`config.mk`:
```
export PLATFORM = ihp-sg13g2
export DESIGN_NAME = vga_scan_timer
export DESIGN_NICKNAME = d
export VERILOG_FILES = /design/src/rtl/vga_timing_pkg.sv /design/src/rtl/scan_axis_counter.sv /design/src/rtl/vga_scan_timer.sv
export SDC_FILE = /design/constraint.sdc
export NUM_CORES = 1
export LEC_CHECK = 0
export ABC_AREA = 1
export BUFFER_PORTS_ARGS = -buffer_cell sg13g2_buf_4
export CORE_MARGIN = 20
export CORE_UTILIZATION = 56
export CTS_BUF_LIST = sg13g2_buf_4 sg13g2_buf_8 sg13g2_buf_16
export CTS_CLUSTER_DIAMETER = 80
export DETAILED_ROUTE_END_ITERATION = 8
export PLACE_DENSITY = 0.82
export SLEW_MARGIN = 5
export SYNTH_ARGS = -nofsm -noshare
export SYNTH_HDL_FRONTEND = slang
export SYNTH_SLANG_ARGS = --single-unit
```
`constraint.sdc`:
```
create_clock -name clk -period 1.2 [get_ports clk]
set_input_delay 0 -clock clk [delete_from_list [all_inputs] [get_ports clk]]
set_output_delay 0 -clock clk [all_outputs]
set_load 0.005 [all_outputs]
```
`src/rtl/vga_timing_pkg.sv`:
```
// Shared raster timing defaults (640x480@60) and the per-axis total helper.
package vga_timing_pkg;

    localparam int DEF_H_ACTIVE = 640;
    localparam int DEF_H_FP     = 16;
    localparam int DEF_H_SYNC   = 96;
    localparam int DEF_H_BP     = 48;
    localparam int DEF_V_ACTIVE = 480;
    localparam int DEF_V_FP     = 10;
    localparam int DEF_V_SYNC   = 2;
    localparam int DEF_V_BP     = 33;
    localparam int DEF_CNT_W    = 10;

    function automatic int scan_total(input int active, input int fp, input int sync, input int bp);
        return active + fp + sync + bp;
    endfunction

endpackage

```
`src/rtl/scan_axis_counter.sv`:
```
// One raster axis: wrapping position counter with active-region and sync-window decode.
module scan_axis_counter
    import vga_timing_pkg::*;
#(
    parameter int   ACTIVE = DEF_H_ACTIVE,
    parameter int   FP     = DEF_H_FP,
    parameter int   SYNC   = DEF_H_SYNC,
    parameter int   BP     = DEF_H_BP,
    parameter logic POL    = 1'b0,
    parameter int   W      = DEF_CNT_W
) (
    input  logic         clk,
    input  logic         rst_n,
    input  logic         inc,
    input  logic         clear,
    output logic [W-1:0] count,
    output logic         wrap,
    output logic         active,
    output logic         sync
);

    localparam int TOTAL = scan_total(ACTIVE, FP, SYNC, BP);

    localparam logic [W-1:0] LAST       = W'(TOTAL - 1);
    localparam logic [W-1:0] ACT_END    = W'(ACTIVE);
    localparam logic [W-1:0] SYNC_FIRST = W'(ACTIVE + FP);
    localparam logic [W-1:0] SYNC_LAST  = W'(ACTIVE + FP + SYNC - 1);

    assign wrap   = inc && (count == LAST);
    assign active = (count < ACT_END);
    assign sync   = ((count >= SYNC_FIRST) && (count <= SYNC_LAST)) ? POL : ~POL;

    // clear outranks both the wrap and a plain increment
    always_ff @(posedge clk or negedge rst_n) begin
        if (!rst_n) begin
            count <= '0;
        end else if (clear) begin
            count <= '0;
        end else if (wrap) begin
            count <= '0;
        end else if (inc) begin
            count <= count + 1'b1;
        end
    end

endmodule

```
`src/rtl/vga_scan_timer.sv`:
```
// Raster timing generator: coupled h/v scan counters feeding a registered output stage
// that updates only on pixel-enable cycles.
module vga_scan_timer
    import vga_timing_pkg::*;
#(
    parameter int   H_ACTIVE = DEF_H_ACTIVE,
    parameter int   H_FP     = DEF_H_FP,
    parameter int   H_SYNC   = DEF_H_SYNC,
    parameter int   H_BP     = DEF_H_BP,
    parameter int   V_ACTIVE = DEF_V_ACTIVE,
    parameter int   V_FP     = DEF_V_FP,
    parameter int   V_SYNC   = DEF_V_SYNC,
    parameter int   V_BP     = DEF_V_BP,
    parameter logic H_POL    = 1'b0,
    parameter logic V_POL    = 1'b0,
    parameter int   CNT_W    = DEF_CNT_W
) (
    input  logic             clk,
    input  logic             rst_n,
    input  logic             pix_en,
    input  logic             restart,
    output logic             hsync,
    output logic             vsync,
    output logic             de,
    output logic [CNT_W-1:0] x,
    output logic [CNT_W-1:0] y,
    output logic             line_start,
    output logic             frame_start
);

    logic [CNT_W-1:0] h;
    logic [CNT_W-1:0] v;
    logic             h_wrap;
    logic             v_wrap_unused;
    logic             h_active;
    logic             v_active;
    logic             h_sync;
    logic             v_sync;

    scan_axis_counter #(
        .ACTIVE (H_ACTIVE),
        .FP     (H_FP),
        .SYNC   (H_SYNC),
        .BP     (H_BP),
        .POL    (H_POL),
        .W      (CNT_W)
    ) u_h_axis (
        .clk    (clk),
        .rst_n  (rst_n),
        .inc    (pix_en),
        .clear  (restart),
        .count  (h),
        .wrap   (h_wrap),
        .active (h_active),
        .sync   (h_sync)
    );

    // the vertical axis steps once per completed line
    scan_axis_counter #(
        .ACTIVE (V_ACTIVE),
        .FP     (V_FP),
        .SYNC   (V_SYNC),
        .BP     (V_BP),
        .POL    (V_POL),
        .W      (CNT_W)
    ) u_v_axis (
        .clk    (clk),
        .rst_n  (rst_n),
        .inc    (h_wrap),
        .clear  (restart),
        .count  (v),
        .wrap   (v_wrap_unused),
        .active (v_active),
        .sync   (v_sync)
    );

    // outputs capture the pixel the counters are leaving; strobes last one clk
    always_ff @(posedge clk or negedge rst_n) begin
        if (!rst_n) begin
            x           <= '0;
            y           <= '0;
            de          <= 1'b0;
            hsync       <= ~H_POL;
            vsync       <= ~V_POL;
            line_start  <= 1'b0;
            frame_start <= 1'b0;
        end else begin
            line_start  <= 1'b0;
            frame_start <= 1'b0;
            if (pix_en) begin
                x           <= h;
                y           <= v;
                de          <= h_active && v_active;
                hsync       <= h_sync;
                vsync       <= v_sync;
                line_start  <= (h == '0);
                frame_start <= (h == '0) && (v == '0);
            end
        end
    end

endmodule

```
# Word-level counts from Yosys, hierarchy flattened
# Cells that the tools add are included.
[totals]
reg_bits = 45
input_bits = 4
word_cells = 39
[classes]
add_sub_neg = 2
n_lt_le_gt_ge = 6
eq_ne = 2
mux = 10
n_reduce_logical = 10
[ops]
columns = ["op", "count"]
rows = [
  ["$mux 10", 6],
  ["$add 10x1->10 const B", 2],
  ["$eq 10x10->1 const B", 2],
  ["$logic_not 10->1", 2],
  ["$ge 10x10->1 const B", 1],
  ["$ge 10x9->1 const B", 1],
  ["$le 10x10->1 const B", 1],
  ["$le 10x9->1 const B", 1],
  ["$lt 10x10->1 const B", 1],
  ["$lt 10x9->1 const B", 1],
  ["$logic_and 1x1->1", 6],
  ["$reduce_bool 3->1", 2],
  ["$mux 1", 4],
]

# Depth between registers and ports, before layout
# Gate-level depths: netlist of the first run.
[logic_depth]
word_depth = 5
depth_mapped = 8

# By module
# A second synthesis of the first run with hierarchy kept.
[unflattened]
hier_cells = 228
area_unflattened_um2 = 3959.0
[modules_own_cells]
columns = ["module", "n_inst", "cells_each", "area_per_inst_um2"]
rows = [
  ["vga_scan_timer", 1, 79, 1937.8],
  ["scan_axis_counter (u_v_axis)", 1, 79, 1041.5],
  ["scan_axis_counter (u_h_axis)", 1, 70, 979.8],
]

# Worst setup path after synthesis of the first run
# Ideal clock, no wire load.
[synth_path]
path_type = "register to register"
from = "reg u_h_axis.count[0]"
to = "reg u_v_axis.count[7]"
setup_time_ps = 118
t_arrival_ps = 837
required_ps = 1082
setup_slack_ps = 245
path_stages_with_launch = 8
path_cell_list = "dfrbpq_1 nand2_2 nor2_2 nand3_1 nand2_2 nand2_1 nand2_1 nor2_1"
[synth_via]
elab_chain_cells = 5
elab_cells_between_ends = 6
[synth_rtl]
columns = ["item", "line", "rtl"]
rows = [
  ["from (decl)", "scan_axis_counter.sv:16", "output logic [W-1:0] count,"],
  ["from (signal assigned)", "scan_axis_counter.sv:42", "count <= count + 1'b1;"],
  ["$eq 10x10->1 (*)", "scan_axis_counter.sv:29", "assign wrap = inc && (count == LAST);"],
  ["$logic_and 1x1->1 (*)", "scan_axis_counter.sv:29", ""],
  ["$logic_and 1x1->1", "scan_axis_counter.sv:29", ""],
  ["$mux 10", "scan_axis_counter.sv:39", "end else if (wrap) begin"],
  ["$mux 10", "scan_axis_counter.sv:37", "end else if (clear) begin"],
  ["to (signal assigned)", "scan_axis_counter.sv:42", ""],
  ["to (decl)", "scan_axis_counter.sv:16", ""],
]
# Every way passes the cells marked *; elsewhere a longest branch is shown, timed or not.
# A chain may end at the register's enable or synchronous reset.

# Worst setup path after layout of the first run
[layout_path]
from = "reg u_h_axis.count[5]"
to = "reg u_h_axis.count[9]"
[layout_via]
elab_chain_cells = 4
elab_cells_between_ends = 7
[layout_rtl]
columns = ["item", "line"]
rows = [
  ["$add 10x1->10 or $eq 10x10->1 (tied branches)", "scan_axis_counter.sv:42, scan_axis_counter.sv:29"],
  ["$mux 10 or $logic_and 1x1->1 (tied branches)", "scan_axis_counter.sv:41, scan_axis_counter.sv:29"],
  ["$mux 10", "scan_axis_counter.sv:39"],
  ["$mux 10", "scan_axis_counter.sv:37"],
]
# Parallel ways exist; a longest one is shown, timed or not. The select of a mux whose other input is x is not followed.

==> results of run 1 <==
## timing repair
item / CTS / global route
resized for setup: 0 / 1
setup endpoints to repair: 0 / 1
setup buffers: 0 / 0
hold buffers: 3 / 0
endpoints found under the hold margin: 5 / 0
## sequential cells by signal (all words and copies together), names as in the netlist
| name | flops |
|---|---|
| vsync | 1 |
| y | 10 |
| x | 10 |
| hsync | 1 |
| u_h_axis.count | 10 |
| line_start | 1 |
| frame_start | 1 |
| de | 1 |
| u_v_axis.count | 10 |
## cell usage after synthesis (all sizes together)
library cell  instances
nor2                 34
nor2b                 6
nor4                  2
buf                   5
o21ai                11
a21oi                18
a21o                  1
and3                  1
nor3                 16
mux2                  7
dfrbpq               45
inv                  24
xnor2                 2
nand3b                1
nand3                14
nand2                35
a221oi                1
## how the worst min path moves through the flow
stage	cells after the start	to	slack, ps
after floorplan	0	de	100
after global placement	2	u_v_axis.count[4]	160
after detailed placement	2	u_v_axis.count[4]	170
after CTS	3	u_v_axis.count[4]	290
after global routing	3	u_v_axis.count[4]	300
final	2	x[4]	300
## critical path: cells and delay by family (launching register included)
kind	cells	cell delay, ps
AND/OR/NAND/NOR	6	640
flip-flops	1	230
buffers and inverters	1	100
## power by group
group / switching [uW] / internal, uW
Combinational: 99.3 / 95.6
Sequential: 24.9 / 2090
Clock: 314 / 283
Total: 438 / 2470
## cells by family after synthesis
family,after synthesis,synth area share (%)
mux,7,3.39
simple gates,109,24.1
compound gates,31,7.89
xor+xnor,2,0.774
buf+inv,29,5.03
flops,45,58.8
## final cells by class
cell class,instances,share of cell area [%]
sequential,45,49.7
timing repair buffer,49,13.3
inverter,24,3.07
clock inverter,3,0.368
multi-input combinational,149,30.6
clock buffer,9,2.94
## metrics by stage
| stage | setup slack [ps] | cells | hold WS (ps) | util (%) | power (uW) |
|---|---|---|---|---|---|
| 3_3_place_gp | 183 | 264 | 159 | 68.7 | 2330 |
| 3_5_place_dp | 158 | 264 | 167 | 68.7 | 2330 |
| 5_1_grt | 0.692 | 279 | 304 | 71.9 | 3000 |
| 6_report | 113 | 279 | 300 | 71.9 | 2910 |
| 2_1_floorplan | 245 | 223 | 97.0 | - | 2220 |
| 4_1_cts | 139 | 279 | 294 | 71.9 | 2920 |
## layer usage
layer   GRT usage, %  up-vias  wire length, um
Metal2          17.6      807             3430
Metal3          10.5       36             3070
Metal5             0        -                0
Metal4             0        0              123
Metal1             -      880                -
==> results.cfg, run 1 <==
[status]
outcome = completed

[sta]
fmax_mhz = 920
tightest_slew_ps = 291
drv_fanout = 0
min_period_ps = 1090
slew-limit-headroom_pct = 88.4
fin_skew_ps = 7.53
finalCritPeriodShare_pct = 90.6
final_max_slew_viol_count = 0
hold_violations = 0
rsz0062_at_grt = no
fin_tns_setup_ps = 0
setup_viol = 0

[setup_path]
worst_path_largest_cell_delay_ps = 230
crit_path_end_kind = register
path_common_cell = nand2_1
worstPathCellList = inv_1 -> nor3_1 -> nand2_1 -> nor2b_1 -> nand3_1 -> nand2_1 -> nor2_1
worstReg2RegStart = u_h_axis.count[5]
path_max_fanout = 4
arrival_ps = 1190
cp-endpoint = u_h_axis.count[9]
slowest_stage = dfrbpq_1
worst-setup-path-type = reg -> reg
r2r-end = u_h_axis.count[9]
required_ps = 1300
cp-start-kind = register
reg2reg_slack_ps = 110
crit_start = u_h_axis.count[5]
rr_worst_depth = 7

[synth]
ys_ff_latch = 45
ys_warn_count = 1
synth.cell_area_um2 = 3750
ys_seq_area_share_pct = 58.8
yosys.area.top_type_share_pct = 58.8
syn-num-nets = 227
syn_inst = 223
syn-mean-instance-area_um2 = 16.8
synth_top_area_cell = dfrbpq_1
synth.top_cells.by_area = dfrbpq_1, nor2_1, nand2_1, a21oi_1, nor3_1
yosysUniqueCellTypes = 24

[floorplan]
core_area_um2 = 6170
die_h_um = 122
io_pins = 29
n_tap_cell = 0
rows = 20
die_w_um = 122
die_area_um2 = 14800
start_util_pct = 60.8

[finish]
drive_gt1_share_pct = 17.9
multi_input_area_um2 = 1360
area_delta_synth_final_pct = 18.3
layout.nets = 282
diodes = 0
ff_latch_area_um2 = 2210
fill_cells = 288
final_common_cell = dfrbpq_1
final_cell_area_um2 = 4440
final_cell_mix = dfrbpq_1, buf_4, nor2_1, nand2_1, inv_1

[placed_design]
placement.cell_area_um2 = 4240
io_buffer_count = 28
gp_congestion = 0.473
dpl.hpwl_um = 5060

[drt]
antenna_left = 0
vias = 1723
wire_per_inst_um = 23.7
first_pass_iters = 4
drt_iter0_markers = 95
drc = 0
wirelength_um = 6620
via_per_inst = 6.18

[global_route]
antenna_found_initial = 0
grt_pass1_wl_um = 11100
grt-ovfl-total = 0
first_global_vias = 1778
track_usage_pct = 6.82
grt_max_degree = 9

[clock_tree]
ctsHtreeMaxLevel = 3
ctsLongestPathBuffers = 2
cts_made_buffers = 9
tritoncts = built
insertion_delay_ps = 230
numClockSinks = 45
clockRootBuffer = buf_4
clk_pin_slew_ps = 40

[power_and_ir_drop]
vdd_ir_drop_max_mv = 10.4
p_leak_uw = 0.133
power_density_nw_per_um2 = 655

[worst_hold_path]
hp-class = reg -> reg
hp-start = x[4]

[job]
drv_cap = 0
No activity file was read; power rests on OpenSTA's default activity.
==> run 2: changes to the inputs <==
- CAP_MARGIN: unset -> 20
- REMOVE_ABC_BUFFERS: unset -> 1
==> run 2 against run 1 <==
- clock skew is essentially flat
- first-iteration DRC count shrank 17%
- sequential power is essentially flat
- cell count shrank 0.36%
- maximum frequency grew 2.3%
- critical endpoint is now u_v_axis.count[0]
- largest cell class unchanged
- highest routed layer unchanged
==> results.cfg, run 2 (synthesis gave the netlist of run 1 again) <==
[status]
outcome = completed

[placed_design]
gp_congestion = 0.473
post-place-ws_ps = 143
placement.cell_area_um2 = 4230
io_buffer_count = 28
dpl.hpwl_um = 4910

[drt]
first_pass_iters = 4
drt-metal2-wl_um = 3350
wirelength_um = 6360
via_per_inst = 5.94
vias = 1650
drt_iter0_markers = 79
wire_per_inst_um = 22.9
drc = 0
wl_metal3_um = 2910
metal4_length_um = 100
antenna_left = 0

[finish]
layout.nets = 281
final_cell_area_um2 = 4430
fill_cells = 290
drive_gt1_share_pct = 17.3
final_cell_mix = dfrbpq_1, buf_4, nor2_1, nand2_1, inv_1
final_common_cell = dfrbpq_1
area_delta_synth_final_pct = 18.1
final_util_pct = 71.7
diodes = 0

[sta]
drv_fanout = 0
hold_violations = 0
rsz0062_at_grt = no
fin_skew_ps = 7.31
slew-limit-headroom_pct = 90.7
min_period_ps = 1060
setup_viol = 0
finalCritPeriodShare_pct = 88.5
fin_tns_setup_ps = 0
setup_ws_ps = 138
final_max_slew_viol_count = 0
fmax_mhz = 941
tightest_slew_ps = 233

[floorplan]
io_pins = 29
core_area_um2 = 6170
die_h_um = 122
rows = 20
die_area_um2 = 14800
die_w_um = 122
n_tap_cell = 0
start_util_pct = 60.8

[power_and_ir_drop]
swShare_pct = 15.2
p_total_uw = 2910
power_density_nw_per_um2 = 658
seqPwrFrac_pct = 72.7
combinationalPowerShare_pct = 6.4
vdd_ir_drop_max_mv = 4.76
p_leak_uw = 0.133
intPower_uw = 2470
p_sw_uw = 443
p_clk_share_pct = 20.8

[global_route]
antenna_found_initial = 0
grt_max_degree = 9
first_global_vias = 1776
grt_pass1_wl_um = 10700
track_usage_pct = 6.59
grt-ovfl-total = 0

[setup_path]
cp-start-kind = register
path_max_fanout = 8
slowest_stage = dfrbpq_1
cp.buffers_inverters = 1
worst-setup-path-type = reg -> reg
worst_path_largest_cell_delay_ps = 230
required_ps = 1310
crit_family = simple AND/OR/NAND/NOR gates
worstPathCellList = nand2_2 -> nor2_2 -> nand3_1 -> nand2_2 -> buf_1 -> nand3_1 -> nand2_1
crit_path_end_kind = register
arrival_ps = 1170

[clock_tree]
ctsLongestPathBuffers = 2
tritoncts = built
clockRootBuffer = buf_4
cts_setup_buffers = 0
cts_made_buffers = 9
insertion_delay_ps = 230
numClockSinks = 45
clk_pin_slew_ps = 40
ctsHtreeMaxLevel = 3

[job]
drv_cap = 0

[worst_hold_path]
hp-class = in -> reg
-- run 2: area by class of cell --
| type | instances | area, um2 | area share [%] |
|---|---|---|---|
| inverter | 24 | 136 | 3.08 |
| clock inverter | 3 | 16.3 | 0.369 |
| multi-input combinational | 149 | 1360 | 30.6 |
| sequential | 45 | 2210 | 49.9 |
| timing repair buffer | 48 | 581 | 13.1 |
| clock buffer | 9 | 131 | 2.95 |
-- run 2: layer usage --
| layer | part of all wire (%) | GRT usage, % |
|---|---|---|
| Metal2 | 53 | 16.8 |
| Metal3 | 46 | 10.3 |
| Metal4 | 1.6 | 0 |
| Metal5 | 0 | 0 |
-- run 2: repair_timing --
| action | 4_1_cts | 5_1_grt |
|---|---|---|
| setup endpoints to repair | 0 | 1 |
| gates resized for setup | 0 | 1 |
| hold endpoints to repair | 7 | 0 |
| hold buffers | 3 | 0 |
-- run 2: power by group through the flow --
stage               Clock [uW]  Sequential [uW]  Combinational [uW]
global route               667             2120                 211
detailed placement           0             2140                 183
finish                     606             2120                 187
CTS                        618             2120                 192
floorplan                    0             2140                64.2
global placement             0             2140                 181
-- run 2: path summary, 6_finish.rpt --
| kind | from | endpoint | slack, ps | cells past startpoint |
|---|---|---|---|---|
| max | u_h_axis.count[2] | u_v_axis.count[0] | 140 | 7 |
| min | restart | u_h_axis.count[1] | 300 | 3 |
| max reg2reg | u_h_axis.count[2] | u_v_axis.count[0] | 140 | 7 |
| min reg2reg | de | de | 300 | 2 |
| max in group asynchronous | rst_n | y[1] | 430 | 4 |
| min in group asynchronous | rst_n | y[5] | 350 | 2 |
-- run 2: through the flow --
| step | cells | hold WS [ps] |
|---|---|---|
| 2_1_floorplan | 218 | 55.8 |
| 3_3_place_gp | 263 | 161 |
| 3_5_place_dp | 263 | 159 |
| 4_1_cts | 278 | 291 |
| 5_1_grt | 278 | 301 |
| 6_report | 278 | 299 |
-- run 2: worst reg2reg max path, stage by stage, from the launching register on --
cell      delay (ps)
dfrbpq_1         230
nand2_2          100
nor2_2           100
nand3_1          130
nand2_2          130
buf_1            110
nand3_1          100
nand2_1           50
==> run 3: changes to the inputs <==
- PLACE_DENSITY: 0.82 -> 0.87
==> run 3 against run 2 <==
- first-iteration DRC count shrank 15%
- clock skew shrank 1.2 ps
- non-clock buffer count is the same
- wire length shrank 3.5%
- sequential cell count is the same
- design area is essentially flat
- critical path depth is the same
- critical path type unchanged
==> results.cfg, run 3 (synthesis gave the netlist of run 1 again) <==
[floorplan]
die_area_um2 = 14800
n_tap_cell = 0
rows = 20
die_w_um = 122
core_area_um2 = 6170
start_util_pct = 60.8
die_h_um = 122
io_pins = 29

[finish]
fill_cells = 282
layout.nets = 281
drive_gt1_share_pct = 17.6
diodes = 0
final_common_cell = dfrbpq_1
final_cell_mix = dfrbpq_1, buf_4, nor2_1, nand2_1, inv_1
area_delta_synth_final_pct = 18.1

[clock_tree]
numClockSinks = 45
tritoncts = built
clockRootBuffer = buf_4
cts_setup_buffers = 0
cts_made_buffers = 9
cts_resized = 0
insertion_delay_ps = 230
ctsHtreeMaxLevel = 3
ctsLongestPathBuffers = 2
clk_pin_slew_ps = 40

[sta]
fin_skew_ps = 6.14
slew-limit-headroom_pct = 91.1
fmax_mhz = 959
finalCritPeriodShare_pct = 86.9
rsz0062_at_grt = no
drv_fanout = 0
setup_viol = 0
fin_tns_setup_ps = 0
final_max_slew_viol_count = 0
min_period_ps = 1040
tightest_slew_ps = 223
hold_violations = 0

[setup_path]
crit_start = u_h_axis.count[8]
worst-setup-path-type = reg -> reg
slowest_stage = dfrbpq_1
crit_path_end_kind = register
cp.buffers_inverters = 1
cp-start-kind = register
worstSetupPathDepth = 7
worst_path_largest_cell_delay_ps = 270
path_common_cell = nor2_1
path_max_fanout = 7
cp-endpoint = u_v_axis.count[5]
r2r-end = u_v_axis.count[5]
rr_worst_depth = 7
required_ps = 1310
reg2reg_slack_ps = 160
arrival_ps = 1150
worstReg2RegStart = u_h_axis.count[8]
crit_family = simple AND/OR/NAND/NOR gates
worstPathCellList = nand2_1 -> nor2_1 -> nand3_1 -> buf_1 -> nor2_1 -> nor2_1 -> nor2_1

[drt]
via_per_inst = 5.92
first_pass_iters = 4
drc = 0
vias = 1647
antenna_left = 0
wirelength_um = 6140
wire_per_inst_um = 22.1
drt_iter0_markers = 67

[global_route]
grt_max_degree = 9
track_usage_pct = 6.33
grt_pass1_wl_um = 10200
grt-ovfl-total = 0
first_global_vias = 1675
antenna_found_initial = 0

[placed_design]
dpl.hpwl_um = 4750
io_buffer_count = 28
gp_congestion = 0.471

[power_and_ir_drop]
p_leak_uw = 0.136
power_density_nw_per_um2 = 655
vdd_ir_drop_max_mv = 4.15
p_total_uw = 2900

[worst_hold_path]
hp-start = de
hp-class = reg -> reg

[job]
drv_cap = 0

[status]
outcome = completed
[run 3: repair_timing]
action                     in CTS  in global routing
hold endpoints to repair        7                  0
hold buffers                    3                  0
setup endpoints to repair       0                  0
[run 3: worst reg2reg max path, stage by stage (launching register included)]
cell      delay (ps)
dfrbpq_1         270
nand2_1          110
nor2_1            70
nand3_1          130
buf_1            140
nor2_1           100
nor2_1            50
nor2_1            50
[run 3: final cells by class]
| cell class | instances | area, um2 | area share (%) |
|---|---|---|---|
| Clock inverter | 3 | 16.3 | 0.369 |
| Timing Repair Buffer | 48 | 584 | 13.2 |
| Sequential cell | 45 | 2200 | 49.8 |
| Inverter | 24 | 136 | 3.07 |
| Clock buffer | 9 | 131 | 2.95 |
| Multi-Input combinational cell | 149 | 1360 | 30.6 |
[run 3: worst min path at each step]
stage / slack [ps] / cells after the start / endpoint
finish: 290 / 2 / de
global route: 280 / 3 / u_h_axis.count[3]
CTS: 290 / 3 / u_h_axis.count[3]
detailed placement: 160 / 2 / u_h_axis.count[2]
global placement: 160 / 2 / u_h_axis.count[2]
floorplan: 60 / 1 / u_h_axis.count[1]
[run 3: per-stage QoR]
| step | utilization [%] | hold slack [ps] | worst slack, ps | cells | instance area [um2] |
|---|---|---|---|---|---|
| 4_1_cts | 71.8 | 290 | 154 | 278 | 4430 |
| 3_3_place_gp | 68.6 | 157 | 191 | 263 | 4230 |
| 3_5_place_dp | 68.6 | 157 | 169 | 263 | 4230 |
| 6_report | 71.8 | 294 | 157 | 278 | 4430 |
| 5_1_grt | 71.8 | 275 | 33.0 | 278 | 4430 |
| 2_1_floorplan | - | 55.8 | 246 | 218 | 3700 |
[run 3: where the power goes]
part           total [uW]  switching, uW  internal [uW]
clock                 597            315            283
combinational         186           91.6           94.6
sequential           2120           27.3           2090
[run 3: per-layer routing]
layer | vias to the layer above | wire, um | track usage, %
Metal1 | 876 | - | -
Metal2 | 731 | 3240 | 16.8
Metal3 | 40 | 2660 | 9.34
Metal4 | 0 | 240 | 0.0976
Metal5 | - | 0 | 0
